<file path="config.mk">
export PLATFORM = asap7
export DESIGN_NAME = gray_code_counter_flat
export DESIGN_NICKNAME = d
export VERILOG_FILES = /design/src/rtl/gray_pkg.sv /design/src/rtl/gray_code_counter_if.sv /design/src/rtl/gray_code_counter_binary_to_gray.sv /design/src/rtl/gray_code_counter.sv /design/src/flat_wrapper.sv
export SDC_FILE = /design/constraint.sdc
export NUM_CORES = 1
export LEC_CHECK = 0
export ABC_AREA = 1
export BUFFER_PORTS_ARGS = -buffer_cell BUFx2_ASAP7_75t_R
export CAP_MARGIN = 20
export CORE_ASPECT_RATIO = 0.9
export CORE_MARGIN = 1.5
export CORE_UTILIZATION = 45
export CORNER = TC
export DETAILED_ROUTE_END_ITERATION = 16
export GPL_TIMING_DRIVEN = 0
export PLACE_DENSITY = 0.72
export SLEW_MARGIN = 5
export SYNTH_ARGS = -nofsm -noshare
export SYNTH_HDL_FRONTEND = slang
export SYNTH_HIERARCHICAL = 1
export SYNTH_MINIMUM_KEEP_SIZE = 0
export SYNTH_SLANG_ARGS = --single-unit
</file>
<file path="constraint.sdc">
# times in ps, capacitances in fF
create_clock -name clk -period 249 [get_ports clk]
set_input_delay 49.8 -clock clk [delete_from_list [all_inputs] [get_ports clk]]
set_output_delay 49.8 -clock clk [all_outputs]
set_load 10 [all_outputs]
</file>
<file path="src/rtl/gray_pkg.sv">
// Shared constants for the Gray-code counter path: default width and
// direction encodings for the up/down control.
package gray_pkg;

  localparam int GRAY_WIDTH_DEFAULT = 4;

  localparam logic DIR_UP   = 1'b1;
  localparam logic DIR_DOWN = 1'b0;

endpackage : gray_pkg

</file>
<file path="src/rtl/gray_code_counter_if.sv">
// Control and result bundle of the Gray-code counter. The master drives the
// count controls; the slave (the counter) returns the registered images.
interface gray_code_counter_if #(
  parameter int WIDTH = gray_pkg::GRAY_WIDTH_DEFAULT
);

  logic             en;
  logic             up;
  logic             load;
  logic [WIDTH-1:0] load_bin;
  logic [WIDTH-1:0] bin;
  logic [WIDTH-1:0] gray;
  logic             wrap;

  modport master (
    output en, up, load, load_bin,
    input  bin, gray, wrap
  );

  modport slave (
    input  en, up, load, load_bin,
    output bin, gray, wrap
  );

endinterface : gray_code_counter_if

</file>
<file path="src/rtl/gray_code_counter_binary_to_gray.sv">
// Combinational binary-to-Gray encoder; the inverse of the gray_to_binary
// decoder used at the receiving end of the Gray-code path.
module binary_to_gray #(
  parameter int WIDTH = 4
) (
  input  logic [WIDTH-1:0] bin_i,
  output logic [WIDTH-1:0] gray_o
);

  assign gray_o = bin_i ^ (bin_i >> 1);

endmodule : binary_to_gray

</file>
<file path="src/rtl/gray_code_counter.sv">
// Up/down counter keeping a binary count and its Gray image in lock-step.
// Gray is encoded from the next binary value so both update on the same edge.
module gray_code_counter
  import gray_pkg::*;
#(
  parameter int WIDTH = GRAY_WIDTH_DEFAULT
) (
  input  logic               clk,
  input  logic               rst_n,
  gray_code_counter_if.slave cnt_if
);

  localparam logic [WIDTH-1:0] ONE  = {{(WIDTH-1){1'b0}}, 1'b1};
  localparam logic [WIDTH-1:0] ZERO = '0;
  localparam logic [WIDTH-1:0] ALL1 = '1;

  logic [WIDTH-1:0] bin_q,  bin_d;
  logic [WIDTH-1:0] gray_q, gray_d;
  logic             wrap_q, wrap_d;

  // Next-state mux: load beats count enable, which beats hold.
  // NOTE: every always_comb output gets a default first so no path leaves it
  // unassigned; a missing default would infer a latch.
  always_comb begin
    bin_d  = bin_q;
    wrap_d = 1'b0;
    if (cnt_if.load) begin
      bin_d = cnt_if.load_bin;
    end else if (cnt_if.en) begin
      if (cnt_if.up == DIR_UP) begin
        bin_d  = bin_q + ONE;
        wrap_d = (bin_q == ALL1);
      end else begin
        bin_d  = bin_q - ONE;
        wrap_d = (bin_q == ZERO);
      end
    end
  end

  binary_to_gray #(
    .WIDTH (WIDTH)
  ) u_bin2gray (
    .bin_i  (bin_d),
    .gray_o (gray_d)
  );

  // NOTE: state registers use non-blocking assignments so every flop samples
  // the pre-edge values regardless of statement order.
  always_ff @(posedge clk or negedge rst_n) begin
    if (!rst_n) begin
      bin_q  <= '0;
      gray_q <= '0;
      wrap_q <= 1'b0;
    end else begin
      bin_q  <= bin_d;
      gray_q <= gray_d;
      wrap_q <= wrap_d;
    end
  end

  assign cnt_if.bin  = bin_q;
  assign cnt_if.gray = gray_q;
  assign cnt_if.wrap = wrap_q;

endmodule : gray_code_counter

</file>
<file path="src/flat_wrapper.sv">
// flat-port wrapper written by rule: the top's interface ports become plain ports
module gray_code_counter_flat import gray_pkg::*;
#(
  parameter int WIDTH = GRAY_WIDTH_DEFAULT
)
  (clk, rst_n, cnt_if_en, cnt_if_up, cnt_if_load, cnt_if_load_bin, cnt_if_bin, cnt_if_gray, cnt_if_wrap);
  gray_code_counter_if #(.WIDTH(WIDTH)) cnt_if_i ();
  input  logic clk;
  input  logic rst_n;
  input wire logic [$bits(cnt_if_i.en)-1:0] cnt_if_en;
  input wire logic [$bits(cnt_if_i.up)-1:0] cnt_if_up;
  input wire logic [$bits(cnt_if_i.load)-1:0] cnt_if_load;
  input wire logic [$bits(cnt_if_i.load_bin)-1:0] cnt_if_load_bin;
  output wire logic [$bits(cnt_if_i.bin)-1:0] cnt_if_bin;
  output wire logic [$bits(cnt_if_i.gray)-1:0] cnt_if_gray;
  output wire logic [$bits(cnt_if_i.wrap)-1:0] cnt_if_wrap;
  assign cnt_if_i.en = cnt_if_en;
  assign cnt_if_i.up = cnt_if_up;
  assign cnt_if_i.load = cnt_if_load;
  assign cnt_if_i.load_bin = cnt_if_load_bin;
  assign cnt_if_bin = cnt_if_i.bin;
  assign cnt_if_gray = cnt_if_i.gray;
  assign cnt_if_wrap = cnt_if_i.wrap;
  gray_code_counter #(.WIDTH(WIDTH)) u_core (.clk(clk), .rst_n(rst_n), .cnt_if(cnt_if_i));
endmodule
</file>
==> flow_summary.ini, run 1 <==
[outcome]
status = completed

[grt]
grt_pass1_vias = 505
grt_pass1_wl_um = 213
grt_max_degree = 10
grt.total_usage_pct = 3.29
gr-total-overflow = 0

[worst_setup_path]
cp.arrival_ps = 258
cp.required_ps = 269
cp_max_fo = 4
start_kind = register
reg2reg_from = u_core/cnt_if.bin[0]$_DFF_PN0_
r2r_end = u_core/cnt_if.gray[2]$_DFF_PN0_
reg2reg_slack_ps = 11
reg2regPathDepth = 6
critPathKind = reg -> reg
cp-end-kind = register

[timing]
skew_ps = 2.38
hold_viol = 0
min_period_ps = 238
max_freq_mhz = 4210
slew_headroom_pct = 81.5
setup_slack_ps = 11.2
final-max-slew-violation-count = 0
setup_viol = 0
rsz0062_at_grt = no
tightest_slew_ps = 59.2
finalCritPeriodShare_pct = 95.5

[cells_and_area]
final_layout_size_suffix_gt1_share_pct = 45.2
diodes = 0
utilization_pct = 65.2
final_common_cell = BUFx2
syn_to_final_growth_pct = 36.2
nets = 95
final_area_sq_um = 10.9
mostFrequentLayoutCells = BUFx2 (22), DFFASRHQNx1 (9), TIEHIx1 (9)

[route]
wl_per_cell_um = 1.08
vias = 513
wl_um = 121
drc_errors = 0
drtAntennaViolNets = 0
routed_via_density = 4.58
drtPass1Iterations = 2
drt_iter0_drc = 4

[pwr]
leakage_nw = 6.76
ir_drop_mv = 4.61
p_int_uw = 86.1
power.switching_uw = 68.7
fin_total_pwr_uw = 155
switching_share_pct = 44.4
clkPwrFrac_pct = 19.5
p_seq_share_pct = 31.8
power.density_nw_per_um2 = 14200
combPwrFrac_pct = 48.8

[synthesis]
synthesis.area_sq_um = 8.02
synth.distinct_cells = 22
synth_seq_cells = 9
ys_warn_count = 34
avgSynthCellArea_sq_um = 0.149
synth_cells = 54
yosysSeqAreaShare_pct = 42.5

[place]
place_congestion = 0.498
dpl-instance-area_sq_um = 10.5
pre_cts_slack_ps = -0.891
io_buffers = 17
place_hpwl_um = 114

[clock_tree]
cts_tree = built
cts-hold-fix-buffers = 0
max-clock-path-buffers = 2
clk_pin_slew_worst_paths_ps = 17
root_buffer = BUFx2
numCtsBuffers = 3
post_cts_resized = 0
clock_latency_ps = 39
postCtsSetupRepairBufs = 0
htreeDepth = 1
cts_sinks = 9

[floorplanning]
design.portCount = 18
die_y_um = 7.00
start_util_pct = 47.9
core.rowCount = 14
core-area_sq_um = 16.7
die-width_um = 7.45
die_area_sq_um = 52.2

[flow_run]
max_cap_violations = 0

[hold_path]
hold_class = in -> async
[routing by layer]
metal | global-route usage, % | wire length (um) | up-vias
M4 | 3.00 | 14 | 17
M6 | 0 | 0 | 0
M5 | 1.44 | 10 | 0
M3 | 6.55 | 61 | 32
M2 | 5.22 | 35 | 262
M1 | - | - | 202
M7 | 0 | 0 | -
[metrics by stage]
| step | cells | TNS, ps | hold slack, ps |
|---|---|---|---|
| floorplan | 62 | -4.76 | 28.6 |
| global placement | 107 | 0 | 50.7 |
| detailed placement | 107 | -1.68 | 51.0 |
| CTS | 111 | 0 | 7.21 |
| global route | 112 | 0 | 5.03 |
| finish | 112 | 0 | 7.00 |
[how the worst max path moves through the flow]
stage | start | end | slack [ps] | cells after the start
after CTS | u_core/cnt_if.bin[2]$_DFF_PN0_ | u_core/cnt_if.gray[1]$_DFF_PN0_ | 2 | 5
final | u_core/cnt_if.bin[0]$_DFF_PN0_ | u_core/cnt_if.gray[2]$_DFF_PN0_ | 11 | 6
after global placement | u_core/cnt_if.bin[2]$_DFF_PN0_ | u_core/cnt_if.gray[1]$_DFF_PN0_ | 0.3 | 5
after global routing | u_core/cnt_if.bin[0]$_DFF_PN0_ | u_core/cnt_if.gray[2]$_DFF_PN0_ | 2 | 6
after floorplan | u_core/cnt_if.bin[0]$_DFF_PN0_ | u_core/cnt_if.gray[1]$_DFF_PN0_ | -2 | 6
after detailed placement | u_core/cnt_if.bin[2]$_DFF_PN0_ | u_core/cnt_if.gray[1]$_DFF_PN0_ | -0.9 | 5
[state kept, by name, summed over array words and instances (netlist names)]
name,cells
u_core/cnt_if.bin,4
u_core/cnt_if.gray,4
u_core/cnt_if.wrap,1
[logic make-up (layout without fill, tap and decap cells)]
| family | after synthesis | count (layout) | share of synthesized area [%] |
|---|---|---|---|
| and+or+nand+nor | 15 | 15 | 20.2 |
| buffers and inverters | 13 | 35 | 8.73 |
| AOI/OAI and AO/OA | 9 | 9 | 12.7 |
| DFF | 9 | 9 | 42.5 |
| xor gates and xnor gates | 6 | 6 | 12.7 |
| adders and majority gates | 1 | 1 | 2.55 |
| other | 1 | 9 | 0.545 |
[critical path, stage by stage (launching register included)]
cell	delay, ps
DFFASRHQNx1	79
INVx3	15
FAx1	30
XNOR2x1	29
AOI21x1	12
AOI21x1	26
XOR2x1	27
[synthesized netlist by cell type]
master / count / area, sq um
TIEHIx1: 1 / 0.0437
AND2x4: 1 / 0.146
AND2x2: 2 / 0.175
INVx2: 1 / 0.0583
AO21x1: 2 / 0.175
BUFx2: 1 / 0.0729
XNOR2x1: 1 / 0.175
INVx4: 2 / 0.175
XOR2x1: 3 / 0.525
NAND2x2: 2 / 0.292
XOR2x2: 1 / 0.160
OAI21x1: 1 / 0.117
NOR2x1: 5 / 0.437
AND4x1: 1 / 0.102
XNOR2x2: 1 / 0.160
FAx1: 1 / 0.204
NOR2x2: 2 / 0.292
DFFASRHQNx1: 9 / 3.41
OA22x2: 1 / 0.146
INVx1: 9 / 0.394
AOI21x1: 5 / 0.583
NAND2x1: 2 / 0.175
[power by group through the flow]
stage          combinational [mW]  clock, mW  sequential, mW
2_1_floorplan              0.0588          0          0.0511
3_3_place_gp               0.0727          0          0.0516
3_5_place_dp               0.0731          0          0.0517
4_1_cts                    0.0732     0.0303          0.0508
5_1_grt                    0.0784     0.0323          0.0496
6_report                   0.0755     0.0301          0.0492
[layout make-up]
cell class              instances  area (sq um)
fillers                       103          5.82
plain buffers                   1        0.0729
well taps                      28         0.816
repair buffers                 18          1.39
inverters                      12         0.685
multi-input cells              31          3.86
flip-flops and latches          9          3.41
clock buffers                   4         0.292
tie cells                       9         0.394
No activity file was read; power rests on OpenSTA's default activity.
==> inputs of run 2 (changes only) <==
Settings changed: CORE_UTILIZATION 45 to 43, PLACE_DENSITY 0.72 to 0.7.
Clock period 249 ps to 293 ps, I/O delays scaled along.
==> run 2 against run 1 <==
Core utilization decreased by 2.7 points. Clock power decreased by 15%. Via count decreased by 0.97%. Wire length increased by 3.3%. Combinational power decreased by 19%. Maximum frequency decreased by 3.2%. Sequential share of layout area increased by 0.55 points. Global-route usage decreased by 0.073 points. Sequential cell count unchanged. Largest cell class unchanged.
==> flow_summary.ini, run 2 (synthesis gave the netlist of run 1 again) <==
[outcome]
status = completed

[route]
dr_wl_m4_um = 13
vias = 508
routed_via_density = 4.58
drc_errors = 0
wl_um = 125
drtPass1Iterations = 2
wl_m3_um = 60
drtAntennaViolNets = 0
drt_iter0_drc = 36
wl_per_cell_um = 1.13
routedLengthm2_um = 38

[floorplanning]
core-area_sq_um = 17.1
die_y_um = 7.10
die_area_sq_um = 53.6
start_util_pct = 46.8
core.rowCount = 14
design.portCount = 18
die-width_um = 7.55

[timing]
tightest_slew_ps = 74.6
setup_tns_ps = 0
hold_viol = 0
finalCritPeriodShare_pct = 83.8
skew_ps = 2.66
rsz0062_at_grt = no
setup_slack_ps = 47.4
whs_ps = 14.9
min_period_ps = 246
setup_viol = 0
max_freq_mhz = 4070
slew_headroom_pct = 76.7
final-max-slew-violation-count = 0

[clock_tree]
numCtsBuffers = 3
max-clock-path-buffers = 2
cts_sinks = 9
clock_latency_ps = 39
clk_pin_slew_worst_paths_ps = 17
cts_tree = built
root_buffer = BUFx2
post_cts_resized = 0
htreeDepth = 1
cts-hold-fix-buffers = 0
postCtsSetupRepairBufs = 0

[grt]
use_m3_pct = 6.19
grt_busiest_layer = M3
gr-total-overflow = 0
grt_pass1_wl_um = 213
grt_pass1_vias = 525
grt_max_degree = 10
use_m4_pct = 2.44
grt.total_usage_pct = 3.21
grtUsagem2_pct = 5.10

[place]
place_hpwl_um = 112
io_buffers = 17
place_congestion = 0.488
dpl-instance-area_sq_um = 10.4
pre_cts_slack_ps = 41.6
place_inst = 107

[cells_and_area]
final_common_cell = BUFx2
syn_to_final_growth_pct = 33.8
diodes = 0
final_layout_size_suffix_gt1_share_pct = 43.4
layout.cells.non_filler = 111
final_area_sq_um = 10.7
nets = 94
mostFrequentLayoutCells = BUFx2 (22), DFFASRHQNx1 (9), TIEHIx1 (9)

[hold_path]
hold_class = in -> async

[worst_setup_path]
critPathKind = reg -> reg
cp-startpoint = u_core/cnt_if.bin[2]$_DFF_PN0_
cp_top_family = XOR/XNOR gates
crit_buf_inv = 0
cp.arrival_ps = 266
reg2regPathDepth = 5
reg2reg_slack_ps = 47
start_kind = register
reg2reg_from = u_core/cnt_if.bin[2]$_DFF_PN0_
cpMostUsedCell = AOI21x1
slowest_stage = DFFASRHQNx1
r2r_end = u_core/cnt_if.gray[1]$_DFF_PN0_
cp-end-kind = register
cp_max_fo = 4
cp_cell_sequence = XOR2x2, XNOR2x1, AOI21x1, AOI21x1, XOR2x1
cp.required_ps = 314
cpPeakStageDelay_ps = 88

[pwr]
power.density_nw_per_um2 = 12100
leakage_nw = 6.47
ir_drop_mv = 3.10

[flow_run]
max_cap_violations = 0
==> run 2: changes by cell type in the layout (fill, tap and decap cells not counted), sizes merged <==
cell,delta
BUF,-1
==> run 2: final cells by class <==
class,instances,area [sq um]
plain buffers,1,0.0729
repair buffers,17,1.24
inverters,12,0.642
clock buffers,4,0.292
multi-input cells,31,3.86
fillers,101,6.42
tie cells,9,0.394
well taps,28,0.816
flip-flops and latches,9,3.41
==> run 2: worst max path at each step <==
stage	to	cells past startpoint	slack, ps
finish	u_core/cnt_if.gray[1]$_DFF_PN0_	5	47
global route	u_core/cnt_if.gray[1]$_DFF_PN0_	5	40
CTS	u_core/cnt_if.gray[1]$_DFF_PN0_	5	45
detailed placement	u_core/cnt_if.gray[2]$_DFF_PN0_	5	42
global placement	u_core/cnt_if.gray[2]$_DFF_PN0_	5	41
floorplan	u_core/cnt_if.gray[1]$_DFF_PN0_	5	9
==> run 2: worst register-to-register path: cells and delay by family, from the launching register on <==
family	cells	stage delay (ps)
XOR/XNOR	3	101
flip-flops	1	88
AO/OA/AOI/OAI	2	39
==> run 2: per-layer routing <==
metal  part of all wire [%]  up-vias
M1                        -      200
M2                       30      265
M3                       48       27
M4                       10       16
M5                       10        0
M6                        0        0
M7                        0        -
==> run 2: where the power goes <==
part	total (mW)	switching (mW)	internal, mW
registers	0.0428	0.00461	0.0382
logic	0.0614	0.0415	0.0199
clock network	0.0257	0.0120	0.0138
total	0.130	0.0581	0.0718
==> run 2: per-stage QoR <==
stage                     utilization, %  power (mW)
after detailed placement            60.9       0.106
final                               62.6       0.130
after global placement              60.9       0.105
after global routing                62.6       0.134
after CTS                           62.6       0.131
after floorplan                        -      0.0930
==> inputs of run 3 (changes only) <==
Clock period 293 ps to 250 ps, I/O delays scaled along.
==> run 3 against run 2 <==
Worst setup slack worse by 42 ps. Sequential share of layout area down 0.13 points. Clock power up 15%. Clock-buffer cell count unchanged. Wire length up 2.4%. Power up 17%. Non-clock buffer count unchanged. Cell count unchanged. Global-route usage about the same. Sequential power up 18%. Sequential cell count unchanged. First-iteration DRC count down 92%. Highest routed layer unchanged.
==> flow_summary.ini, run 3 (synthesis gave the netlist of run 1 again) <==
[pwr]
combPwrFrac_pct = 47.4
clkPwrFrac_pct = 19.4
switching_share_pct = 44.5
ir_drop_mv = 3.08
fin_total_pwr_uw = 152
power.density_nw_per_um2 = 14100
power.switching_uw = 67.7
p_int_uw = 84.5
leakage_nw = 6.55
p_seq_share_pct = 33.2

[floorplanning]
die-width_um = 7.55
core.rowCount = 14
die_area_sq_um = 53.6
core-area_sq_um = 17.1
die_y_um = 7.10
design.portCount = 18
start_util_pct = 46.8

[clock_tree]
cts-hold-fix-buffers = 0
max-clock-path-buffers = 2
root_buffer = BUFx2
clk_pin_slew_worst_paths_ps = 16
htreeDepth = 1
postCtsSetupRepairBufs = 0
clock_latency_ps = 38
post_cts_resized = 0
cts_sinks = 9
cts_tree = built
numCtsBuffers = 3

[grt]
grt_pass1_wl_um = 214
grt_max_degree = 10
grt.total_usage_pct = 3.25
gr-total-overflow = 0
grt_pass1_vias = 516

[worst_setup_path]
cp-end-kind = register
slowest_stage = DFFASRHQNx1
cpMostUsedCell = AOI21x1
cp_cell_sequence = XOR2x2, XNOR2x1, AOI21x1, AOI21x1, XOR2x1
critPathKind = reg -> reg
cp_max_fo = 4
cp.required_ps = 269
start_kind = register
cp.arrival_ps = 263
cpPeakStageDelay_ps = 88

[route]
wl_um = 128
drc_errors = 0
drt_iter0_drc = 3
drtPass1Iterations = 3
vias = 501
wl_per_cell_um = 1.15
drtAntennaViolNets = 0
routed_via_density = 4.51

[timing]
setup_viol = 0
hold_viol = 0
min_period_ps = 244
whs_ps = 7.57
final-max-slew-violation-count = 0
skew_ps = 2.00
slew_headroom_pct = 77.2
setup_slack_ps = 5.56
rsz0062_at_grt = no
max_freq_mhz = 4090
finalCritPeriodShare_pct = 97.8
tightest_slew_ps = 73.0

[cells_and_area]
diodes = 0
final_layout_size_suffix_gt1_share_pct = 44.6
nets = 94
n_fill_cell = 103
mostFrequentLayoutCells = BUFx2 (22), DFFASRHQNx1 (9), TIEHIx1 (9)
syn_to_final_growth_pct = 34.4
final_common_cell = BUFx2

[place]
place_congestion = 0.500
place_hpwl_um = 118
io_buffers = 17
pre_cts_slack_ps = 2.08

[flow_run]
max_cap_violations = 0

[hold_path]
hold_class = in -> async

[outcome]
status = completed
==> run 3: changes by cell type in the layout (fill, tap and decap cells not counted) <==
cell   delta
INVx1     -1
INVx3     +2
INVx2     -1
==> run 3: area by class of cell <==
type / instances / area (sq um) / share of cell area [%]
multi-input cells: 31 / 3.86 / 35.9
flip-flops and latches: 9 / 3.41 / 31.7
repair buffers: 17 / 1.24 / 11.5
well taps: 28 / 0.816 / 7.58
inverters: 12 / 0.685 / 6.36
tie cells: 9 / 0.394 / 3.65
clock buffers: 4 / 0.292 / 2.71
plain buffers: 1 / 0.0729 / 0.677
==> run 3: power groups by stage <==
| stage | logic, mW | clock network [mW] | registers, mW |
|---|---|---|---|
| after floorplan | 0.0587 | 0 | 0.0509 |
| after global placement | 0.0725 | 0 | 0.0514 |
| after detailed placement | 0.0729 | 0 | 0.0515 |
| after CTS | 0.0730 | 0.0301 | 0.0506 |
| after global routing | 0.0750 | 0.0315 | 0.0509 |
| final | 0.0722 | 0.0295 | 0.0505 |
==> run 3: critical path: cells and delay by family, from the launching register on <==
kind | cells | cell delay [ps]
xor gates and xnor gates | 3 | 99
AOI/OAI and AO/OA | 2 | 38
DFF | 1 | 88
==> run 3: through the flow <==
step | util (%) | setup TNS (ps) | instances | area (sq um)
2_1_floorplan | - | -2.08 | 62 | 8.43
3_3_place_gp | 61.1 | 0 | 107 | 10.5
3_5_place_dp | 61.1 | 0 | 107 | 10.5
4_1_cts | 62.8 | 0 | 111 | 10.8
5_1_grt | 62.8 | 0 | 111 | 10.8
6_report | 62.8 | 0 | 111 | 10.8
==> run 3: layer usage <==
layer	vias up	wire length (um)	global-route usage (%)
M1	199	-	-
M2	259	37	5.30
M3	31	64	6.31
M4	12	13	2.67
M5	0	13	1.83
M6	0	0	0
M7	-	0	0
==> run 3: final timing paths <==
check	startpoint	to	slack (ps)	cells after the start
worst min register to register	u_core/cnt_if.bin[3]$_DFF_PN0_	u_core/cnt_if.wrap$_DFF_PN0_	77	2
min in group clk	cnt_if_load_bin[3]	u_core/cnt_if.bin[3]$_DFF_PN0_	39	3
worst max register to register	u_core/cnt_if.bin[2]$_DFF_PN0_	u_core/cnt_if.gray[1]$_DFF_PN0_	6	5
worst max-delay path	u_core/cnt_if.bin[2]$_DFF_PN0_	u_core/cnt_if.gray[1]$_DFF_PN0_	6	5
max in group asynchronous	rst_n	u_core/cnt_if.wrap$_DFF_PN0_	229	1
worst min-delay path	rst_n	u_core/cnt_if.bin[3]$_DFF_PN0_	8	1
